--- config.mk ---
export PLATFORM = ihp-sg13g2
export DESIGN_NAME = dot_product_mac_flat
export DESIGN_NICKNAME = d
export VERILOG_FILES = /design/src/rtl/mac_pkg.sv /design/src/rtl/dot_product_mac_if.sv /design/src/rtl/wallace.sv /design/src/rtl/dot_product_mac.sv /design/src/flat_wrapper.sv
export SDC_FILE = /design/constraint.sdc
export NUM_CORES = 1
export LEC_CHECK = 0
export BUFFER_PORTS_ARGS = -buffer_cell sg13g2_buf_2
export CORE_MARGIN = 20
export CORE_UTILIZATION = 40
export DETAILED_ROUTE_END_ITERATION = 7
export SETUP_SLACK_MARGIN = 0.3
export SYNTH_ARGS = -nofsm -noshare
export SYNTH_HDL_FRONTEND = slang
export SYNTH_SLANG_ARGS = --single-unit
--- constraint.sdc ---
create_clock -name clk -period 2.41 [get_ports clk]
set_clock_uncertainty 0.1 [all_clocks]
set_input_delay 0.1205 -clock clk [delete_from_list [all_inputs] [get_ports clk]]
set_output_delay 0.1205 -clock clk [all_outputs]
set_load 0.1 [all_outputs]
--- src/rtl/mac_pkg.sv ---
// mac_pkg: shared state encoding and datapath widths for the dot-product MAC
package mac_pkg;
    typedef enum logic [1:0] {IDLE = 2'd0, RUN = 2'd1, DONE = 2'd2} state_t;
    localparam int OPW = 8;
    localparam int PRODW = 16;
endpackage

--- src/rtl/dot_product_mac_if.sv ---
// dot_product_mac_if: operand-stream and result handshakes of the dot-product MAC
interface dot_product_mac_if #(parameter int ACC_W = 24, parameter int LEN_W = 8);
    import mac_pkg::*;
    logic start;
    logic [LEN_W-1:0] len;
    logic in_valid;
    logic in_ready;
    logic [OPW-1:0] a;
    logic [OPW-1:0] b;
    logic res_valid;
    logic res_ready;
    logic [ACC_W-1:0] result;
    logic overflow;
    logic busy;
    modport master (
        output start, len, in_valid, a, b, res_ready,
        input in_ready, res_valid, result, overflow, busy
    );
    modport slave (
        input start, len, in_valid, a, b, res_ready,
        output in_ready, res_valid, result, overflow, busy
    );
endinterface

--- src/rtl/wallace.sv ---
// wallace: 8x8 unsigned combinational multiplier, carry-save tree plus final add
module wallace
    import mac_pkg::*;
(
    input  logic [OPW-1:0]   a,
    input  logic [OPW-1:0]   b,
    output logic [PRODW-1:0] product
);
    logic [PRODW-1:0] pp [OPW];
    logic [2*PRODW-1:0] s0, s1, s2, s3, s4, s5;
    // 3:2 compressor on whole rows; carries past bit 15 cannot matter since the product fits 16 bits
    function automatic logic [2*PRODW-1:0] csa(input logic [PRODW-1:0] x, y, z);
        return {((x & y) | (x & z) | (y & z)) << 1, x ^ y ^ z};
    endfunction
    // partial product rows, row i is a shifted by i when b[i] is set
    always_comb begin
        for (int i = 0; i < OPW; i++) pp[i] = b[i] ? (PRODW'(a) << i) : '0;
    end
    assign s0 = csa(pp[0], pp[1], pp[2]);
    assign s1 = csa(pp[3], pp[4], pp[5]);
    assign s2 = csa(s0[PRODW-1:0], s0[2*PRODW-1:PRODW], s1[PRODW-1:0]);
    assign s3 = csa(s1[2*PRODW-1:PRODW], pp[6], pp[7]);
    assign s4 = csa(s2[PRODW-1:0], s2[2*PRODW-1:PRODW], s3[PRODW-1:0]);
    assign s5 = csa(s4[PRODW-1:0], s4[2*PRODW-1:PRODW], s3[2*PRODW-1:PRODW]);
    assign product = s5[PRODW-1:0] + s5[2*PRODW-1:PRODW];
endmodule

--- src/rtl/dot_product_mac.sv ---
// dot_product_mac: streams LEN operand pairs through wallace and accumulates a dot product
module dot_product_mac
    import mac_pkg::*;
#(
    parameter int ACC_W = 24,
    parameter int LEN_W = 8
) (
    input logic clk,
    input logic rst,
    dot_product_mac_if.slave bus
);
    state_t state, state_nxt;
    logic [LEN_W-1:0] remaining;
    logic [OPW-1:0] op_a, op_b;
    logic v1, v2;
    logic [PRODW-1:0] prod, prod_q;
    logic [ACC_W-1:0] acc;
    logic ovf;
    logic [ACC_W:0] sum;
    logic accept;
    wallace u_mul (.a(op_a), .b(op_b), .product(prod));
    assign bus.in_ready = (state == RUN) && (remaining != '0);
    assign bus.res_valid = state == DONE;
    assign bus.busy = state != IDLE;
    assign bus.result = acc;
    assign bus.overflow = ovf;
    assign accept = bus.in_ready && bus.in_valid;
    assign sum = {1'b0, acc} + {{(ACC_W + 1 - PRODW){1'b0}}, prod_q};
    // next state: RUN ends once every beat is taken and the last product is leaving stage 2
    always_comb begin
        state_nxt = state;
        case (state)
            IDLE: state_nxt = bus.start ? ((bus.len == '0) ? DONE : RUN) : IDLE;
            RUN: state_nxt = (remaining == '0 && !v1) ? DONE : RUN;
            DONE: state_nxt = bus.res_ready ? IDLE : DONE;
            default: state_nxt = IDLE;
        endcase
    end
    // state register
    always_ff @(posedge clk or posedge rst) begin
        if (rst) state <= IDLE;
        else state <= state_nxt;
    end
    // operand capture, product register and accumulator; start clears the run totals
    always_ff @(posedge clk or posedge rst) begin
        if (rst) begin
            remaining <= '0;
            op_a <= '0;
            op_b <= '0;
            v1 <= 1'b0;
            v2 <= 1'b0;
            prod_q <= '0;
            acc <= '0;
            ovf <= 1'b0;
        end else begin
            v1 <= accept;
            v2 <= v1;
            prod_q <= prod;
            if (accept) begin
                op_a <= bus.a;
                op_b <= bus.b;
                remaining <= remaining - LEN_W'(1);
            end
            if (state == IDLE && bus.start) begin
                remaining <= bus.len;
                acc <= '0;
                ovf <= 1'b0;
            end else if (v2) begin
                acc <= sum[ACC_W-1:0];
                if (sum[ACC_W]) ovf <= 1'b1;
            end
        end
    end
endmodule

--- src/flat_wrapper.sv ---
// flat-port wrapper written by rule: the top's interface ports become plain ports
module dot_product_mac_flat import mac_pkg::*;
#(
    parameter int ACC_W = 24,
    parameter int LEN_W = 8
)
  (clk, rst, bus_start, bus_len, bus_in_valid, bus_a, bus_b, bus_res_ready, bus_in_ready, bus_res_valid, bus_result, bus_overflow, bus_busy);
  dot_product_mac_if #(.ACC_W(ACC_W), .LEN_W(LEN_W)) bus_i ();
  input logic clk;
  input logic rst;
  input wire logic [$bits(bus_i.start)-1:0] bus_start;
  input wire logic [$bits(bus_i.len)-1:0] bus_len;
  input wire logic [$bits(bus_i.in_valid)-1:0] bus_in_valid;
  input wire logic [$bits(bus_i.a)-1:0] bus_a;
  input wire logic [$bits(bus_i.b)-1:0] bus_b;
  input wire logic [$bits(bus_i.res_ready)-1:0] bus_res_ready;
  output wire logic [$bits(bus_i.in_ready)-1:0] bus_in_ready;
  output wire logic [$bits(bus_i.res_valid)-1:0] bus_res_valid;
  output wire logic [$bits(bus_i.result)-1:0] bus_result;
  output wire logic [$bits(bus_i.overflow)-1:0] bus_overflow;
  output wire logic [$bits(bus_i.busy)-1:0] bus_busy;
  assign bus_i.start = bus_start;
  assign bus_i.len = bus_len;
  assign bus_i.in_valid = bus_in_valid;
  assign bus_i.a = bus_a;
  assign bus_i.b = bus_b;
  assign bus_i.res_ready = bus_res_ready;
  assign bus_in_ready = bus_i.in_ready;
  assign bus_res_valid = bus_i.res_valid;
  assign bus_result = bus_i.result;
  assign bus_overflow = bus_i.overflow;
  assign bus_busy = bus_i.busy;
  dot_product_mac #(.ACC_W(ACC_W), .LEN_W(LEN_W)) u_core (.clk(clk), .rst(rst), .bus(bus_i));
endmodule
--- ihp-sg13g2_excerpts/config.mk ---
# Excerpt of ihp-sg13g2/config.mk
# The design's config.mk overrides what is set with ?=.
export DONT_USE_CELLS += \
sg13g2_lgcp_1 \
sg13g2_sighold \
sg13g2_slgcp_1 \
sg13g2_dfrbp_2
export CORE_MARGIN ?= 17.5
export PLACE_DENSITY ?= 0.65
export MIN_ROUTING_LAYER    ?= Metal2
export MAX_ROUTING_LAYER    ?= Metal5
--- ihp-sg13g2_excerpts/tech.lef ---
# Excerpt of ihp-sg13g2/lef/sg13g2_tech.lef
LAYER Metal1
  TYPE ROUTING ;
  DIRECTION HORIZONTAL ;
  PITCH 0.42 ;
  WIDTH 0.16 ;
END Metal1
LAYER Metal2
  TYPE ROUTING ;
  DIRECTION VERTICAL ;
  PITCH 0.48 ;
  WIDTH 0.20 ;
END Metal2
LAYER Metal3
  TYPE ROUTING ;
  DIRECTION HORIZONTAL ;
  PITCH 0.42 ;
  WIDTH 0.20 ;
END Metal3
LAYER Metal4
  TYPE ROUTING ;
  DIRECTION VERTICAL ;
  PITCH 0.48 ;
  WIDTH 0.20 ;
END Metal4
LAYER Metal5
  TYPE ROUTING ;
  DIRECTION HORIZONTAL ;
  PITCH 0.42 ;
  WIDTH 0.20 ;
END Metal5
# Excerpt of ihp-sg13g2/lef/sg13g2_stdcell.lef
SITE CoreSite
  CLASS CORE ;
  SIZE 0.48 BY 3.78 ;
END CoreSite
--- ihp-sg13g2_excerpts/setRC.tcl ---
# Excerpt of ihp-sg13g2/setRC.tcl
# Resistance in kohm and capacitance in pF, per um of wire. Final timing uses extracted values instead.
set_layer_rc -layer Metal2 -resistance 2.53519E-03 -capacitance 1.69121E-04
set_layer_rc -layer Metal3 -resistance 1.54329E-03 -capacitance 1.82832E-04
set_layer_rc -layer Metal4 -resistance 6.31424E-04 -capacitance 1.66454E-04
set_layer_rc -layer Metal5 -resistance 6.84051E-04 -capacitance 8.57431E-05
set_wire_rc -signal -resistance 2.07259E-03 -capacitance 1.73072E-04
set_wire_rc -clock -resistance 2.48603E-03 -capacitance 1.44812E-04
--- ihp-sg13g2_excerpts/cells.lib ---
/* Parts of the Liberty data used for synthesis and timing (excerpt, values as in the source).
   Cells: for some kinds of gate, the type with the most total area after synthesis of run 1. It
   also covers part of the worst setup path after layout of run 1. Some of that path's arcs have
   their delay table, in full. Further tables are examples, with their first few index points only.
   Everything else is left out. */
/* ihp-sg13g2/lib/sg13g2_stdcell_typ_1p20V_25C.lib */
library (sg13g2_stdcell_typ_1p20V_25C) {
  delay_model : table_lookup;
  capacitive_load_unit (1,pf);
  leakage_power_unit : "1pW";
  time_unit : "1ns";
  voltage_unit : "1V";
  nom_temperature : 25;
  nom_voltage : 1.2;
  operating_conditions (sg13g2_stdcell_typ_1p20V_25C) {
    process : 1;
    temperature : 25;
    voltage : 1.2;
  }
  power_lut_template (POWER_7x7ds1) {
    variable_1 : input_transition_time;
    variable_2 : total_output_net_capacitance;
  }
  lu_table_template (TIMING_DELAY_7x7ds1) {
    variable_1 : input_net_transition;
    variable_2 : total_output_net_capacitance;
  }
  power_lut_template (passive_POWER_7x1ds1) {
    variable_1 : input_transition_time;
  }
  cell (sg13g2_dfrbpq_1) {
    area : 48.9888;
    cell_leakage_power : 510.516;
    pin (Q) {
      direction : "output";
      function : "IQ";
    }
    pin (CLK) {
      direction : "input";
      capacitance : 0.00276968;
      rise_capacitance : 0.00296935;
      fall_capacitance : 0.00253673;
      internal_power () {
        rise_power (passive_POWER_7x1ds1) {
          index_1 ("0.0186, 0.0966, 0.174");
          values ( \
            "0.0110468, 0.0106605, 0.0106869" \
          );
        }
      }
    }
    pin (D) {
      direction : "input";
      capacitance : 0.00141962;
      rise_capacitance : 0.00140953;
      fall_capacitance : 0.00142972;
    }
    pin (RESET_B) {
      direction : "input";
      capacitance : 0.00508666;
      rise_capacitance : 0.00509659;
      fall_capacitance : 0.00507838;
    }
    ff (IQ,IQN) {
      clear : "RESET_B'";
      clocked_on : "CLK";
      next_state : "D";
    }
  }
  cell (sg13g2_dfrbpq_2) {
    area : 50.8032;
    pin (Q) {
      direction : "output";
      function : "IQ";
      timing () {
        related_pin : "CLK";
        timing_sense : non_unate;
        timing_type : rising_edge;
        cell_rise (TIMING_DELAY_7x7ds1) {
          index_1 ("0.0186, 0.0966, 0.174, 0.3294, 0.6408, 1.263, 2.5074");
          index_2 ("0.001, 0.0468, 0.078, 0.1296, 0.216, 0.36, 0.6");
          values ( \
            "0.167479, 0.239245, 0.282804, 0.354412, 0.474129, 0.673521, 1.006", \
            "0.205028, 0.276785, 0.320311, 0.392013, 0.511729, 0.711206, 1.04357", \
            "0.230715, 0.302456, 0.345941, 0.417511, 0.537241, 0.736556, 1.0695", \
            "0.269105, 0.340814, 0.384362, 0.455974, 0.575667, 0.774967, 1.10725", \
            "0.3243, 0.396061, 0.439583, 0.511148, 0.630938, 0.830225, 1.16242", \
            "0.400433, 0.47233, 0.515871, 0.587529, 0.707205, 0.906748, 1.23883", \
            "0.502744, 0.575123, 0.618683, 0.690349, 0.810033, 1.00941, 1.34157" \
          );
        }
      }
    }
    pin (CLK) {
      direction : "input";
      capacitance : 0.00277906;
      rise_capacitance : 0.00297907;
      fall_capacitance : 0.00254571;
    }
    pin (D) {
      direction : "input";
      capacitance : 0.00142328;
      rise_capacitance : 0.00141333;
      fall_capacitance : 0.00143324;
    }
    pin (RESET_B) {
      direction : "input";
      capacitance : 0.00513072;
      rise_capacitance : 0.00514108;
      fall_capacitance : 0.00512209;
    }
    ff (IQ,IQN) {
      clear : "RESET_B'";
      clocked_on : "CLK";
      next_state : "D";
    }
  }
  cell (sg13g2_nand2_1) {
    area : 7.2576;
    cell_leakage_power : 81.2456;
    pin (Y) {
      direction : "output";
      function : "!(A*B)";
    }
    pin (A) {
      direction : "input";
      capacitance : 0.00288593;
      rise_capacitance : 0.00292764;
      fall_capacitance : 0.00284422;
    }
    pin (B) {
      direction : "input";
      capacitance : 0.00297812;
      rise_capacitance : 0.00309603;
      fall_capacitance : 0.0028602;
    }
  }
  cell (sg13g2_nand4_1) {
    area : 10.8864;
    pin (Y) {
      direction : "output";
      function : "!(A*B*C*D)";
      timing () {
        related_pin : "C";
        timing_sense : negative_unate;
        timing_type : combinational;
        cell_fall (TIMING_DELAY_7x7ds1) {
          index_1 ("0.0186, 0.0966, 0.174, 0.3294, 0.6408, 1.263, 2.5074");
          index_2 ("0.001, 0.0234, 0.039, 0.0648, 0.108, 0.18, 0.3");
          values ( \
            "0.0791897, 0.257114, 0.379621, 0.581898, 0.920276, 1.48483, 2.42468", \
            "0.10484, 0.287102, 0.410026, 0.612881, 0.951772, 1.51633, 2.45636", \
            "0.122763, 0.31317, 0.436788, 0.639716, 0.978718, 1.5433, 2.48382", \
            "0.149237, 0.359991, 0.487556, 0.692292, 1.03187, 1.59691, 2.53813", \
            "0.184844, 0.43981, 0.57861, 0.793643, 1.13878, 1.70466, 2.64554", \
            "0.231357, 0.56474, 0.728882, 0.968928, 1.3381, 1.91894, 2.86522", \
            "0.305536, 0.750595, 0.96008, 1.24848, 1.67121, 2.30329, 3.28792" \
          );
        }
      }
    }
    pin (A) {
      direction : "input";
      capacitance : 0.00287103;
      rise_capacitance : 0.00290247;
      fall_capacitance : 0.00283958;
    }
    pin (B) {
      direction : "input";
      capacitance : 0.00301034;
      rise_capacitance : 0.00310698;
      fall_capacitance : 0.00291369;
    }
    pin (C) {
      direction : "input";
      capacitance : 0.00302907;
      rise_capacitance : 0.00313842;
      fall_capacitance : 0.00291972;
    }
    pin (D) {
      direction : "input";
      capacitance : 0.00299934;
      rise_capacitance : 0.00312127;
      fall_capacitance : 0.00287742;
    }
  }
  cell (sg13g2_o21ai_1) {
    area : 9.072;
    cell_leakage_power : 126.64;
    pin (Y) {
      direction : "output";
      function : "!((A1+A2)*B1)";
    }
    pin (A1) {
      direction : "input";
      capacitance : 0.00337155;
      rise_capacitance : 0.00346418;
      fall_capacitance : 0.00327892;
    }
    pin (A2) {
      direction : "input";
      capacitance : 0.0033406;
      rise_capacitance : 0.00352754;
      fall_capacitance : 0.00315366;
    }
    pin (B1) {
      direction : "input";
      capacitance : 0.00320963;
      rise_capacitance : 0.00329962;
      fall_capacitance : 0.00311964;
    }
  }
  cell (sg13g2_xnor2_1) {
    area : 14.5152;
    cell_leakage_power : 194.767;
    pin (Y) {
      direction : "output";
      function : "!(A^B)";
      internal_power () {
        related_pin : "B";
        rise_power (POWER_7x7ds1) {
          index_1 ("0.0186, 0.0966, 0.174");
          index_2 ("0.001, 0.0234");
          values ( \
            "0.00795466, 0.0079216", \
            "0.00761747, 0.00777512", \
            "0.00762305, 0.00778906" \
          );
        }
      }
    }
    pin (A) {
      direction : "input";
      capacitance : 0.00562179;
      rise_capacitance : 0.00565498;
      fall_capacitance : 0.0055886;
    }
    pin (B) {
      direction : "input";
      capacitance : 0.00508831;
      rise_capacitance : 0.00510961;
      fall_capacitance : 0.00506701;
    }
  }
}
* Word level (Yosys, flattened, before mapping)
Cells that the tools add are included.
** Cells by class
- Reductions and logical operators :: 14
- Add/subtract/negate cells :: 3
- Equal/unequal tests :: 2
- Bitwise logic cells :: 42
- Mux-type cells :: 20
** Operators by type and width (count)
- OR 15 bit :: 4
- 2-to-1 mux 24 bit :: 2
- bitwise XOR 16 bit :: 3
- bitwise AND 14 x 15 -> 15 bit :: 3
- bitwise AND 15 bit :: 3
- OR 14 x 15 -> 15 bit :: 2
- bitwise AND 11 x 13 -> 13 bit :: 2
- OR 13 bit :: 2
- adder 24 x 16 -> 25 bit :: 1
- 2-to-1 mux 8 bit :: 3
- adder 16 bit :: 1
- logical NOT 8 bit :: 2
- bitwise XOR 16 x 15 -> 16 bit :: 1
- bitwise AND 13 x 15 -> 15 bit :: 1
- 2-to-1 mux 15 bit :: 1
- bitwise XOR 14 x 15 -> 15 bit :: 1
- bitwise AND 13 x 14 -> 14 bit :: 1
- bitwise AND 14 bit :: 1
- 2-to-1 mux 14 bit :: 1
- bitwise XOR 14 bit :: 1
- bitwise AND 10 x 13 -> 13 bit :: 1
- bitwise AND 12 x 13 -> 13 bit :: 1
- 2-to-1 mux 13 bit :: 1
- OR 11 x 13 -> 13 bit :: 1
- other kinds (30) :: 41
** Storage, ports and cells
- Register bits after elaboration :: 69
- Word-level logic and storage cells :: 90
- Output and inout bits :: 28
- Input bits :: 29

* Longest topological paths before layout
Gate-level depths: netlist of run 1.
- Word-level depth :: 14
- Gate-level depth with buffers :: 19
- Depth with buffers taken out :: 15

* Hierarchy
A second synthesis of run 1 with hierarchy kept.
** Unflattened totals
- Cell total of the unflattened synthesis :: 849
- Area total of the unflattened synthesis :: 11442.5 µm²
** Modules (own cells, without submodules)
- dot_product_mac :: area an instance 6450.0 µm², cells each 372, times used 1
- wallace :: area an instance 4992.5 µm², cells each 477, times used 1

* Least setup slack after synthesis of run 1
OpenSTA, ideal clock, no wires.
- Path kind :: flip-flop to flip-flop
- Start point :: reg u_core.acc[0] (netlist: u_core.bus.result[0])
- End point :: reg u_core.acc[23] (netlist: u_core.bus.result[23])
- Arrival :: 2.617 ns
- Cell stages (with the launch flop) :: 16
- Required time :: 2.186 ns
- Setup slack :: -0.431 ns
- Library setup time :: 0.124 ns
- Cells stage by stage :: dfrbpq_1 nand3_1 a221oi_1 o21ai_1 o21ai_1 nand4_1 and4_1 a221oi_1 a21oi_2 a21o_1 o21ai_1 a21oi_2 nor4_2 nand2_1 xor2_1 nor2_1
** On the way
- Longest elaborated chain between the ends :: 3
** Ends and longest elaborated chain
- start: declaration :: line dot_product_mac.sv:17 : logic [ACC_W-1:0] acc;
- start signal: assignment :: line dot_product_mac.sv:69 : acc <= sum[ACC_W-1:0];
- adder 24 x 16 -> 25 bit :: line dot_product_mac.sv:28 : assign sum = {1'b0, acc} + {{(ACC_W + 1 - PRODW){1'b0}}, prod_q};
- 2-to-1 mux 24 bit :: line dot_product_mac.sv:68 : end else if (v2) begin
- 2-to-1 mux 24 bit :: line dot_product_mac.sv:64 : if (state == IDLE && bus.start) begin
Every way passes these cells. The select of a mux whose other input is x is not followed.
A chain may end at the register's enable or synchronous reset.

* Worst setup path in the final report of run 1
- Start point :: reg u_core.op_b[0]
- End point :: reg u_core.prod_q[4]
** On the way
- Longest elaborated chain between the ends :: 14
** Ends and longest elaborated chain
- start: declaration :: line dot_product_mac.sv:14 : logic [OPW-1:0] op_a, op_b;
- start signal: assignment :: line dot_product_mac.sv:61 : op_b <= bus.b;
- 2-to-1 mux 8 bit (*) :: line wallace.sv:17 : for (int i = 0; i < OPW; i++) pp[i] = b[i] ? (PRODW'(a) << i) : '0;
- bitwise AND 8 x 9 -> 9 bit / bitwise AND 8 x 10 -> 10 bit (equally long branches) :: line wallace.sv:13 : return {((x & y) | (x & z) | (y & z)) << 1, x ^ y ^ z};
- OR 9 x 10 -> 10 bit :: line wallace.sv:13
- OR 10 bit :: line wallace.sv:13
- bitwise AND 10 x 11 -> 11 bit :: line wallace.sv:13
- OR 11 x 13 -> 13 bit :: line wallace.sv:13
- OR 13 bit :: line wallace.sv:13
- bitwise AND 13 x 14 -> 14 bit :: line wallace.sv:13
- OR 14 x 15 -> 15 bit :: line wallace.sv:13
- OR 15 bit :: line wallace.sv:13
- bitwise AND 15 bit :: line wallace.sv:13
- OR 15 bit (2 in a row) :: line wallace.sv:13
- adder 16 bit (*) :: line wallace.sv:25 : assign product = s5[PRODW-1:0] + s5[2*PRODW-1:PRODW];
- via u_core.prod[4] :: line dot_product_mac.sv:16 : logic [PRODW-1:0] prod, prod_q;
- end signal: assignment :: line dot_product_mac.sv:58 : prod_q <= prod;
- end: declaration :: line dot_product_mac.sv:16
Mark *: on every way through the listed nets, which the timed path passes. The rest lies on a longest branch.

* The excerpt's cells in the synthesized netlist of run 1
** Instances and area
- dfrbpq_1 :: count 69, area 3380.2 µm²
- xnor2_1 :: count 86, area 1248.3 µm²
- nand2_1 :: count 128, area 929.0 µm²
- o21ai_1 :: count 65, area 589.7 µm²
- nand4_1 :: count 11, area 119.8 µm²
- types not in the excerpt (29) :: count 452, area 4669.5 µm²
- total :: count 811, area 10936.5 µm²

* Worst setup path after layout of run 1, arc by arc
With extracted wires. A load is pins plus wire; the timer also models wire resistance, so a delay can differ from the table's value at that load.
** Launch
- Path kind :: flip-flop to flip-flop
- Launch clock arrival :: 0.2896 ns
** Arc by arc
- dfrbpq_2 :: pins CLK to Q, edge in and out rise to rise, input wire delay 0.0000 ns, input slew 0.0274 ns, load capacitance 0.0321 pF, cell delay 0.2200 ns, output arrival 0.5096 ns
- buf_2 :: pins A to X, edge in and out rise to rise, input wire delay 0.0007 ns, input slew 0.0760 ns, load capacitance 0.0077 pF, cell delay 0.0939 ns, output arrival 0.6042 ns
- nand4_1 :: pins C to Y, edge in and out rise to fall, input wire delay 0.0000 ns, input slew 0.0295 ns, load capacitance 0.0039 pF, cell delay 0.1060 ns, output arrival 0.7102 ns
- o21ai_1 :: pins B1 to Y, edge in and out fall to rise, input wire delay 0.0000 ns, input slew 0.0808 ns, load capacitance 0.0036 pF, cell delay 0.0558 ns, output arrival 0.7660 ns
- buf_2 :: pins A to X, edge in and out rise to rise, input wire delay 0.0000 ns, input slew 0.0756 ns, load capacitance 0.0143 pF, cell delay 0.1040 ns, output arrival 0.8701 ns
- buf_2 :: pins A to X, edge in and out rise to rise, input wire delay 0.0002 ns, input slew 0.0414 ns, load capacitance 0.0099 pF, cell delay 0.0807 ns, output arrival 0.9510 ns
- xnor2_1 :: pins A to Y, edge in and out rise to rise, input wire delay 0.0000 ns, input slew 0.0320 ns, load capacitance 0.0063 pF, cell delay 0.0944 ns, output arrival 1.0454 ns
- xnor2_1 :: pins A to Y, edge in and out rise to rise, input wire delay 0.0000 ns, input slew 0.0895 ns, load capacitance 0.0131 pF, cell delay 0.1531 ns, output arrival 1.1986 ns
- nor2_2 :: pins A to Y, edge in and out rise to fall, input wire delay 0.0002 ns, input slew 0.1548 ns, load capacitance 0.0084 pF, cell delay 0.0772 ns, output arrival 1.2759 ns
- buf_1 :: pins A to X, edge in and out fall to fall, input wire delay 0.0001 ns, input slew 0.0483 ns, load capacitance 0.0043 pF, cell delay 0.0734 ns, output arrival 1.3494 ns
- buf_2 :: pins A to X, edge in and out fall to fall, input wire delay 0.0000 ns, input slew 0.0241 ns, load capacitance 0.0102 pF, cell delay 0.0759 ns, output arrival 1.4253 ns
- buf_2 :: pins A to X, edge in and out fall to fall, input wire delay 0.0002 ns, input slew 0.0282 ns, load capacitance 0.0056 pF, cell delay 0.0718 ns, output arrival 1.4973 ns
- [9 not listed]
- buf_2 :: pins A to X, edge in and out fall to fall, input wire delay 0.0003 ns, input slew 0.0342 ns, load capacitance 0.0095 pF, cell delay 0.0797 ns, output arrival 2.2162 ns
- buf_2 :: pins A to X, edge in and out fall to fall, input wire delay 0.0002 ns, input slew 0.0276 ns, load capacitance 0.0093 pF, cell delay 0.0764 ns, output arrival 2.2927 ns
- buf_1 :: pins A to X, edge in and out fall to fall, input wire delay 0.0002 ns, input slew 0.0271 ns, load capacitance 0.0033 pF, cell delay 0.0620 ns, output arrival 2.3548 ns
- buf_1 :: pins A to X, edge in and out fall to fall, input wire delay 0.0000 ns, input slew 0.0207 ns, load capacitance 0.0087 pF, cell delay 0.0725 ns, output arrival 2.4274 ns
- buf_1 :: pins A to X, edge in and out fall to fall, input wire delay 0.0001 ns, input slew 0.0358 ns, load capacitance 0.0058 pF, cell delay 0.0717 ns, output arrival 2.4992 ns
- buf_1 :: pins A to X, edge in and out fall to fall, input wire delay 0.0001 ns, input slew 0.0277 ns, load capacitance 0.0033 pF, cell delay 0.0622 ns, output arrival 2.5615 ns
- buf_1 :: pins A to X, edge in and out fall to fall, input wire delay 0.0000 ns, input slew 0.0208 ns, load capacitance 0.0038 pF, cell delay 0.0604 ns, output arrival 2.6220 ns
- buf_2 :: pins A to X, edge in and out fall to fall, input wire delay 0.0000 ns, input slew 0.0218 ns, load capacitance 0.0142 pF, cell delay 0.0801 ns, output arrival 2.7022 ns
- buf_2 :: pins A to X, edge in and out fall to fall, input wire delay 0.0003 ns, input slew 0.0338 ns, load capacitance 0.0099 pF, cell delay 0.0800 ns, output arrival 2.7825 ns
- inv_2 :: pins A to Y, edge in and out fall to rise, input wire delay 0.0002 ns, input slew 0.0281 ns, load capacitance 0.0097 pF, cell delay 0.0330 ns, output arrival 2.8157 ns
- nand2_2 :: pins B to Y, edge in and out rise to fall, input wire delay 0.0001 ns, input slew 0.0277 ns, load capacitance 0.0204 pF, cell delay 0.0790 ns, output arrival 2.8948 ns
- xor2_1 :: pins A to X, edge in and out fall to rise, input wire delay 0.0005 ns, input slew 0.0811 ns, load capacitance 0.0101 pF, cell delay 0.1366 ns, output arrival 3.0319 ns
** End of the path
- Arrival :: 3.0321 ns
- Required time :: 2.4745 ns
- Setup slack :: -0.5575 ns

==> results of run 1 <==
## layout by cell type, fill, tap and decap left out, types with 2 or more instances in the layout
master	n
buf_1	283
nand2_1	117
buf_2	106
xnor2_1	86
o21ai_1	65
nor2_1	60
dfrbpq_1	56
xor2_1	49
inv_1	38
a21oi_1	32
dlygate4sd3_1	26
and2_1	25
nand3_1	23
nand2b_1	20
a22oi_1	19
nand2_2	18
or2_1	17
nor2b_1	16
buf_16	16
a21o_1	14
mux2_1	14
a221oi_1	13
dfrbpq_2	13
nor3_1	12
nand4_1	11
buf_8	11
and3_1	9
a21oi_2	9
nand3b_1	9
nor2_2	6
buf_4	6
nor4_1	5
nor3_2	5
and4_1	2
nor4_2	2
## cell type report
class | count | area (um2) | area share, %
multi-input cells | 661 | 6964 | 46.14
flip-flops and latches | 69 | 3404 | 22.55
repair buffers | 431 | 3763 | 24.93
clock buffers | 17 | 749.3 | 4.965
inverters | 28 | 154.2 | 1.022
clock inverters | 11 | 59.88 | 0.3967
## registers in the layout, summed over array words and instances (netlist names)
| register | count |
|---|---|
| u_core.bus.result | 24 |
| u_core.prod_q | 16 |
| u_core.op_a | 8 |
| u_core.op_b | 8 |
| u_core.remaining | 8 |
| u_core.state | 2 |
| u_core.bus.overflow | 1 |
| u_core.v1 | 1 |
| u_core.v2 | 1 |
## worst reg2reg max path, delay by kind of cell, from the launching register on
family,cells,stage delay (ns)
compound gates,1,0.06
xor+xnor,3,0.38
buf+inv,25,1.80
flops,1,0.22
simple gates,3,0.27
## cell families (layout without fill, tap and decap cells)
group,count (synthesis),count (layout),share of synthesized area [%]
flops,69,69,30.91
buf+inv,81,487,6.586
compound gates,152,152,14.23
xor+xnor,135,135,17.92
simple gates,360,360,28.04
mux,14,14,2.323
## through the flow
stage	worst slack, ns	hold slack, ns	instance area, um2	instances	setup TNS [ns]
6_report	-0.5575	0.04132	15090	1217	-2.757
3_3_place_gp	-0.1717	0.1247	12540	1022	-0.4976
4_1_cts	-0.1424	0.01490	14850	1194	-0.8512
3_5_place_dp	-0.2816	0.1254	12540	1022	-1.134
5_1_grt	-0.6202	0.02029	15090	1217	-6.353
2_1_floorplan	-0.3602	0.09099	10990	811	-2.720
## timing repair
item,in CTS,in global routing
setup buffers,118,23
resized for setup,46,28
setup endpoints to repair,20,25
hold buffers,26,0
pin swaps,61,33
hold endpoints to repair,26,0
## per-layer routing
metal	wire length [um]	track usage, %	vias to the layer above	part of all wire (%)
Metal1	-	-	3562	-
Metal5	2	0	-	0.0084
Metal4	886	0.2558	2	3.7
Metal3	9655	11.56	138	41
Metal2	13280	20.01	2807	56
## path summary, 6_finish.rpt
check                                     from                     to  depth (start not counted)
worst max-delay path            u_core.op_b[0]       u_core.prod_q[4]                         32
worst min-delay path                       rst      u_core.prod_q[13]                          2
worst max register to register  u_core.op_b[0]       u_core.prod_q[4]                         32
worst min register to register       u_core.v1              u_core.v2                          0
max in group asynchronous                  rst  u_core.bus.result[17]                          5
min in group clk                  bus_in_valid    u_core.remaining[0]                          4
==> metrics, run 1 <==
# DRC=0; startpoint class of the critical path=register; First-pass DRT Iterations=5; TritonCTS clock tree=built; Worst Setup Path Type=reg -> reg; Ys Warns=1; Remaining Overflow, GRT=0; Critical Path RT=2.47 ns; routed vias=6509; Area Overhead vs Synth=38.01%; Routed WL=23.83 mm; top cells by count, synth=nand2_1, xnor2_1, dfrbpq_1; gpl congestion=0.4914; Distinct cells, synth=34; Crit path largest cell delay=0.22 ns; level count of the clock H-tree=4; full die area=42170 um2; Initial Utilization=40.75%; Post-DP HPWL=16.80 mm; Reg2Reg Setup Slack=-0.56 ns; Slew HR=89.62%; fraction of layout cells with a size suffix above 1=15.94%; final worst setup slack=-0.5575 ns; crit end category=register; Yosys top cell area share=30.91%; vias in the first global route=6581; RSZ-0062 raised after global routing=true; Routed Antenna Nets=0; FF+latch count, synth=69; num ports=57; Clk pin slew, worst setup/hold paths=0.03 ns; die height=205.4 um; CP most frequent cell=buf_2; max-slew violations=0; cts bufs inserted=17; max-fanout violation count=1; CP max FO=5; global-route wire length before repair=38.66 mm; final setup vio count=10; FMAX=337.0 MHz; Period minus WS final=2.968 ns; port buffer count=56; Fillers=1550; Diodes inserted=0; Vias/cell=5.348; crit path buf inv count=25; top-count cell post-synth=nand2_1; clk sinks=69; Seq/Total Area, Yosys=30.91%; Root Driver=buf_8; n_taps=0; period utilization=123.1%; Max Cap Viol=0; Cell Rows=43; failing checks=fanout limit, setup timing; CP top delay family=buffers and inverters; Final Util=56.24%; Clk Latency, worst-skew pair=0.31 ns; area leader, netlist=dfrbpq_1; Slew @ Worst Pin=0.2602 ns; CTS Buffer Depth=2; Post-Syn Nets=840; Die W=205.4 um; Total GRT Usage=7.702%; dominant cells by area after synthesis=dfrbpq_1, xnor2_1, nand2_1; largest net degree at the start of global routing=17; Netlist Area Pre-Place=10940 um2; status=complete, but fails checks; CP max-delay cell=dfrbpq_2; core area=26840 um2; Tightest Hold Check Type=in -> async; nets=1237; initial antenna violation count=0; Final Hold Vio Count=0; wire per inst=19.58 um; DRT iter0 DRCs=277; Syn Inst Count=811; Worst EP arrival=3.03 ns; main flop type after synthesis=dfrbpq_1; Avg Synthesized Cell Area=13.49 um2
Power of run 1 is left out: the tool's default activity adds up to more than one toggle a clock period on the data nets, which glitch-free logic cannot reach.
==> inputs of run 2 (changes only) <==
--- a/config.mk
+++ b/config.mk
@@ -7,9 +7,11 @@
 export LEC_CHECK = 0
 export BUFFER_PORTS_ARGS = -buffer_cell sg13g2_buf_2
 export CORE_MARGIN = 20
-export CORE_UTILIZATION = 40
+export CORE_UTILIZATION = 56
 export DETAILED_ROUTE_END_ITERATION = 7
-export SETUP_SLACK_MARGIN = 0.3
+export GPL_TIMING_DRIVEN = 0
+export PLACE_DENSITY = 0.79
+export SETUP_SLACK_MARGIN = 0.05
 export SYNTH_ARGS = -nofsm -noshare
 export SYNTH_HDL_FRONTEND = slang
 export SYNTH_SLANG_ARGS = --single-unit
==> run 2 against run 1 <==
  * The run still ends with fanout limit, setup timing unresolved
  * Final cell count is 4.4% lower
  * Die area is 23% lower
  * Critical path depth is 12 lower
  * Sequential share of layout area is 0.38 points lower
  * First-iteration DRC count grew to 3.2 times the previous value
  * Global-route usage is 4.3 points higher
  * Setup slack worse by 0.051 ns
  * Count of clock-buffer cells in the layout stayed put
  * Routed wire length is 37% higher
  * Hold slack worse by 0.029 ns
  * Cell area is 1.4% higher
  * Critical path type unchanged
  * Largest cell class unchanged
  * Highest routed layer unchanged
==> metrics, run 2 (same netlist as run 1, synthesis figures left out) <==
status=complete, but fails checks; failing checks=fanout limit, setup timing; crit path launch=u_core.op_a[4]; worst r2r dst=u_core.prod_q[14]; R2R depth=20 (-38%); Metal2 WL=15.18 mm (+14%); Clk pin slew, worst setup/hold paths=0.03 ns (about the same); final worst setup slack=-0.6082 ns (-0.05069 ns); # DRC=0 (unchanged); largest net degree at the start of global routing=17 (unchanged); routed wl Metal3=11.62 mm (+20%); wire per inst=28.02 um (+43%); fraction of layout cells with a size suffix above 1=18.49% (+2.5 points); n_taps=0 (unchanged); First-pass DRT Iterations=5 (unchanged); post-route insts no fill=1163 (-4.4%); final setup vio count=24 (+14); CP Cell Sequence=buf_8 -> buf_8 -> nand2_1 -> xor2_1 -> xnor2_1 -> buf_1 -> a21oi_2 -> nor2_2 -> xor2_1 -> xnor2_1 -> nand2_1 -> nand4_1 -> buf_4 -> a22oi_1 -> nand3b_1 -> o21ai_1 -> buf_2 -> nand2_2 -> a221oi_1 -> xnor2_1; level count of the clock H-tree=4 (unchanged); Cell Rows=36 (-16%); num ports=57 (unchanged); reg2reg start=u_core.op_a[4]; placed insts=909 (-11%); most common cell after layout, fill and taps aside=buf_1; FMAX=331.3 MHz (-1.7%); DRT iter0 DRCs=883 (+220%); Post-DP HPWL=17.56 mm (+4.5%); max-slew violations=0 (unchanged); CP max FO=8 (+3); Root Driver=buf_8; Crit path largest cell delay=0.21 ns (about the same); Die W=179.8 um (-12%); global-route wire length before repair=44.10 mm (+14%); full die area=32310 um2 (-23%); HP Start=bus_start; Metal4 routed wirelength=5.715 mm (+550%); critical path depth=20 (-38%); Worst Setup Path Type=reg -> reg; Period minus WS final=3.018 ns (+0.05069 ns); nets=1183 (-4.4%); Remaining Overflow, GRT=0 (unchanged); CP max-delay cell=dfrbpq_2; Max Cap Viol=0 (unchanged); crit path buf inv count=5 (-80%); commonest non-fill, non-tap cells in the layout=buf_1, nand2_1, xnor2_1, buf_2, o21ai_1; core area=18940 um2 (-29%); crit end category=register; Reg2Reg Setup Slack=-0.61 ns (-0.05 ns); Clk Latency, worst-skew pair=0.30 ns (about the same); Diodes inserted=0 (unchanged); die height=179.8 um (-12%); Area Overhead vs Synth=39.90%; Routed Antenna Nets=0 (unchanged); Total GRT Usage=11.96% (+4.3 points); Slew @ Worst Pin=0.3158 ns (+0.05555 ns); vias in the first global route=6853 (+4.1%); Tightest Hold Check Type=in -> reg; pre-CTS setup slack=-0.7363 ns (-0.4547 ns); TritonCTS clock tree=built; Vias/cell=6.706 (+25%); max-fanout violation count=1 (unchanged); CP endpoint=u_core.prod_q[14]; RSZ-0062 raised after global routing=true; max FFs per register=24 (unchanged); Routed WL=32.59 mm (+37%); routed vias=7799 (+20%); CP top delay family=XOR/XNOR gates; Initial Utilization=57.74% (+17 points); Critical Path RT=2.48 ns (about the same); startpoint class of the critical path=register; CP most frequent cell=xnor2_1; period utilization=125.2% (+2.1 points); port buffer count=56 (unchanged); gpl congestion=0.4849 (-1.3%); CTS Buffer Depth=2 (unchanged); initial antenna violation count=0 (unchanged); Slew HR=87.41% (-2.2 points); Worst EP arrival=3.09 ns (+0.06 ns); cts bufs inserted=17 (unchanged); Final Hold Vio Count=0 (unchanged); clk sinks=69 (unchanged); setup TNS=-7.675 ns (-4.918 ns)
==> run 2: changes by cell type in the layout (fill, tap and decap cells not counted), moves of 6 or more <==
cell and change:
buf_1 -64, buf_2 -22, buf_8 +23, dfrbpq_1 +6, dfrbpq_2 -6, nand2_1 -11
nand2_2 +11
==> run 2: area by class of cell <==
| class | instances | area, um2 |
|---|---|---|
| Buffer | 51 | 743.9 |
| Clock buffer | 17 | 749.3 |
| Clock inverter | 11 | 59.88 |
| Fill cell | 691 | 3642 |
| Inverter | 28 | 152.4 |
| Multi-Input combinational cell | 661 | 7022 |
| Sequential cell | 69 | 3393 |
| Timing Repair Buffer | 326 | 3181 |
==> run 2: per-layer routing <==
layer	vias to the layer above	share of wire, %	global-route usage [%]
Metal4	17	18	2.450
Metal5	-	0.20	0
Metal2	3540	47	31.91
Metal1	3453	-	-
Metal3	789	36	15.65
==> run 2: how the worst min path moves through the flow <==
stage	to	slack, ns	depth (start not counted)
CTS	u_core.state[0]	0.0003	5
finish	u_core.state[0]	0.01	5
floorplan	u_core.v2	0.09	0
detailed placement	u_core.v2	0.12	0
global placement	u_core.v2	0.12	0
global route	u_core.state[0]	0.04	5
==> run 2: stage by stage <==
step	utilization (%)	hold slack (ns)	cell area, um2
finish	80.78	0.01266	15300
global route	80.78	0.03775	15300
CTS	77.99	0.0002723	14770
detailed placement	62.16	0.1155	11770
global placement	60.55	0.1165	11470
floorplan	-	0.09099	10960
==> run 2: worst register-to-register path: stages, from the launching register on <==
cell      delay (ns)
dfrbpq_2        0.21
buf_8           0.09
buf_8           0.08
nand2_1         0.09
xor2_1          0.15
xnor2_1         0.21
buf_1           0.14
a21oi_2         0.09
nor2_2          0.11
xor2_1          0.20
xnor2_1         0.20
nand2_1         0.16
nand4_1         0.10
buf_4           0.11
a22oi_1         0.07
nand3b_1        0.15
o21ai_1         0.13
buf_2           0.11
nand2_2         0.05
a221oi_1        0.21
xnor2_1         0.14
==> run 2: repair_timing <==
action / 4_1_cts / 5_1_grt
hold endpoints to repair: 25 / 0
setup buffers: 163 / 83
resized for setup: 89 / 50
setup endpoints to repair: 18 / 26
hold buffers: 25 / 0
pin swaps: 79 / 62
Power of run 2 is left out for the same reason.
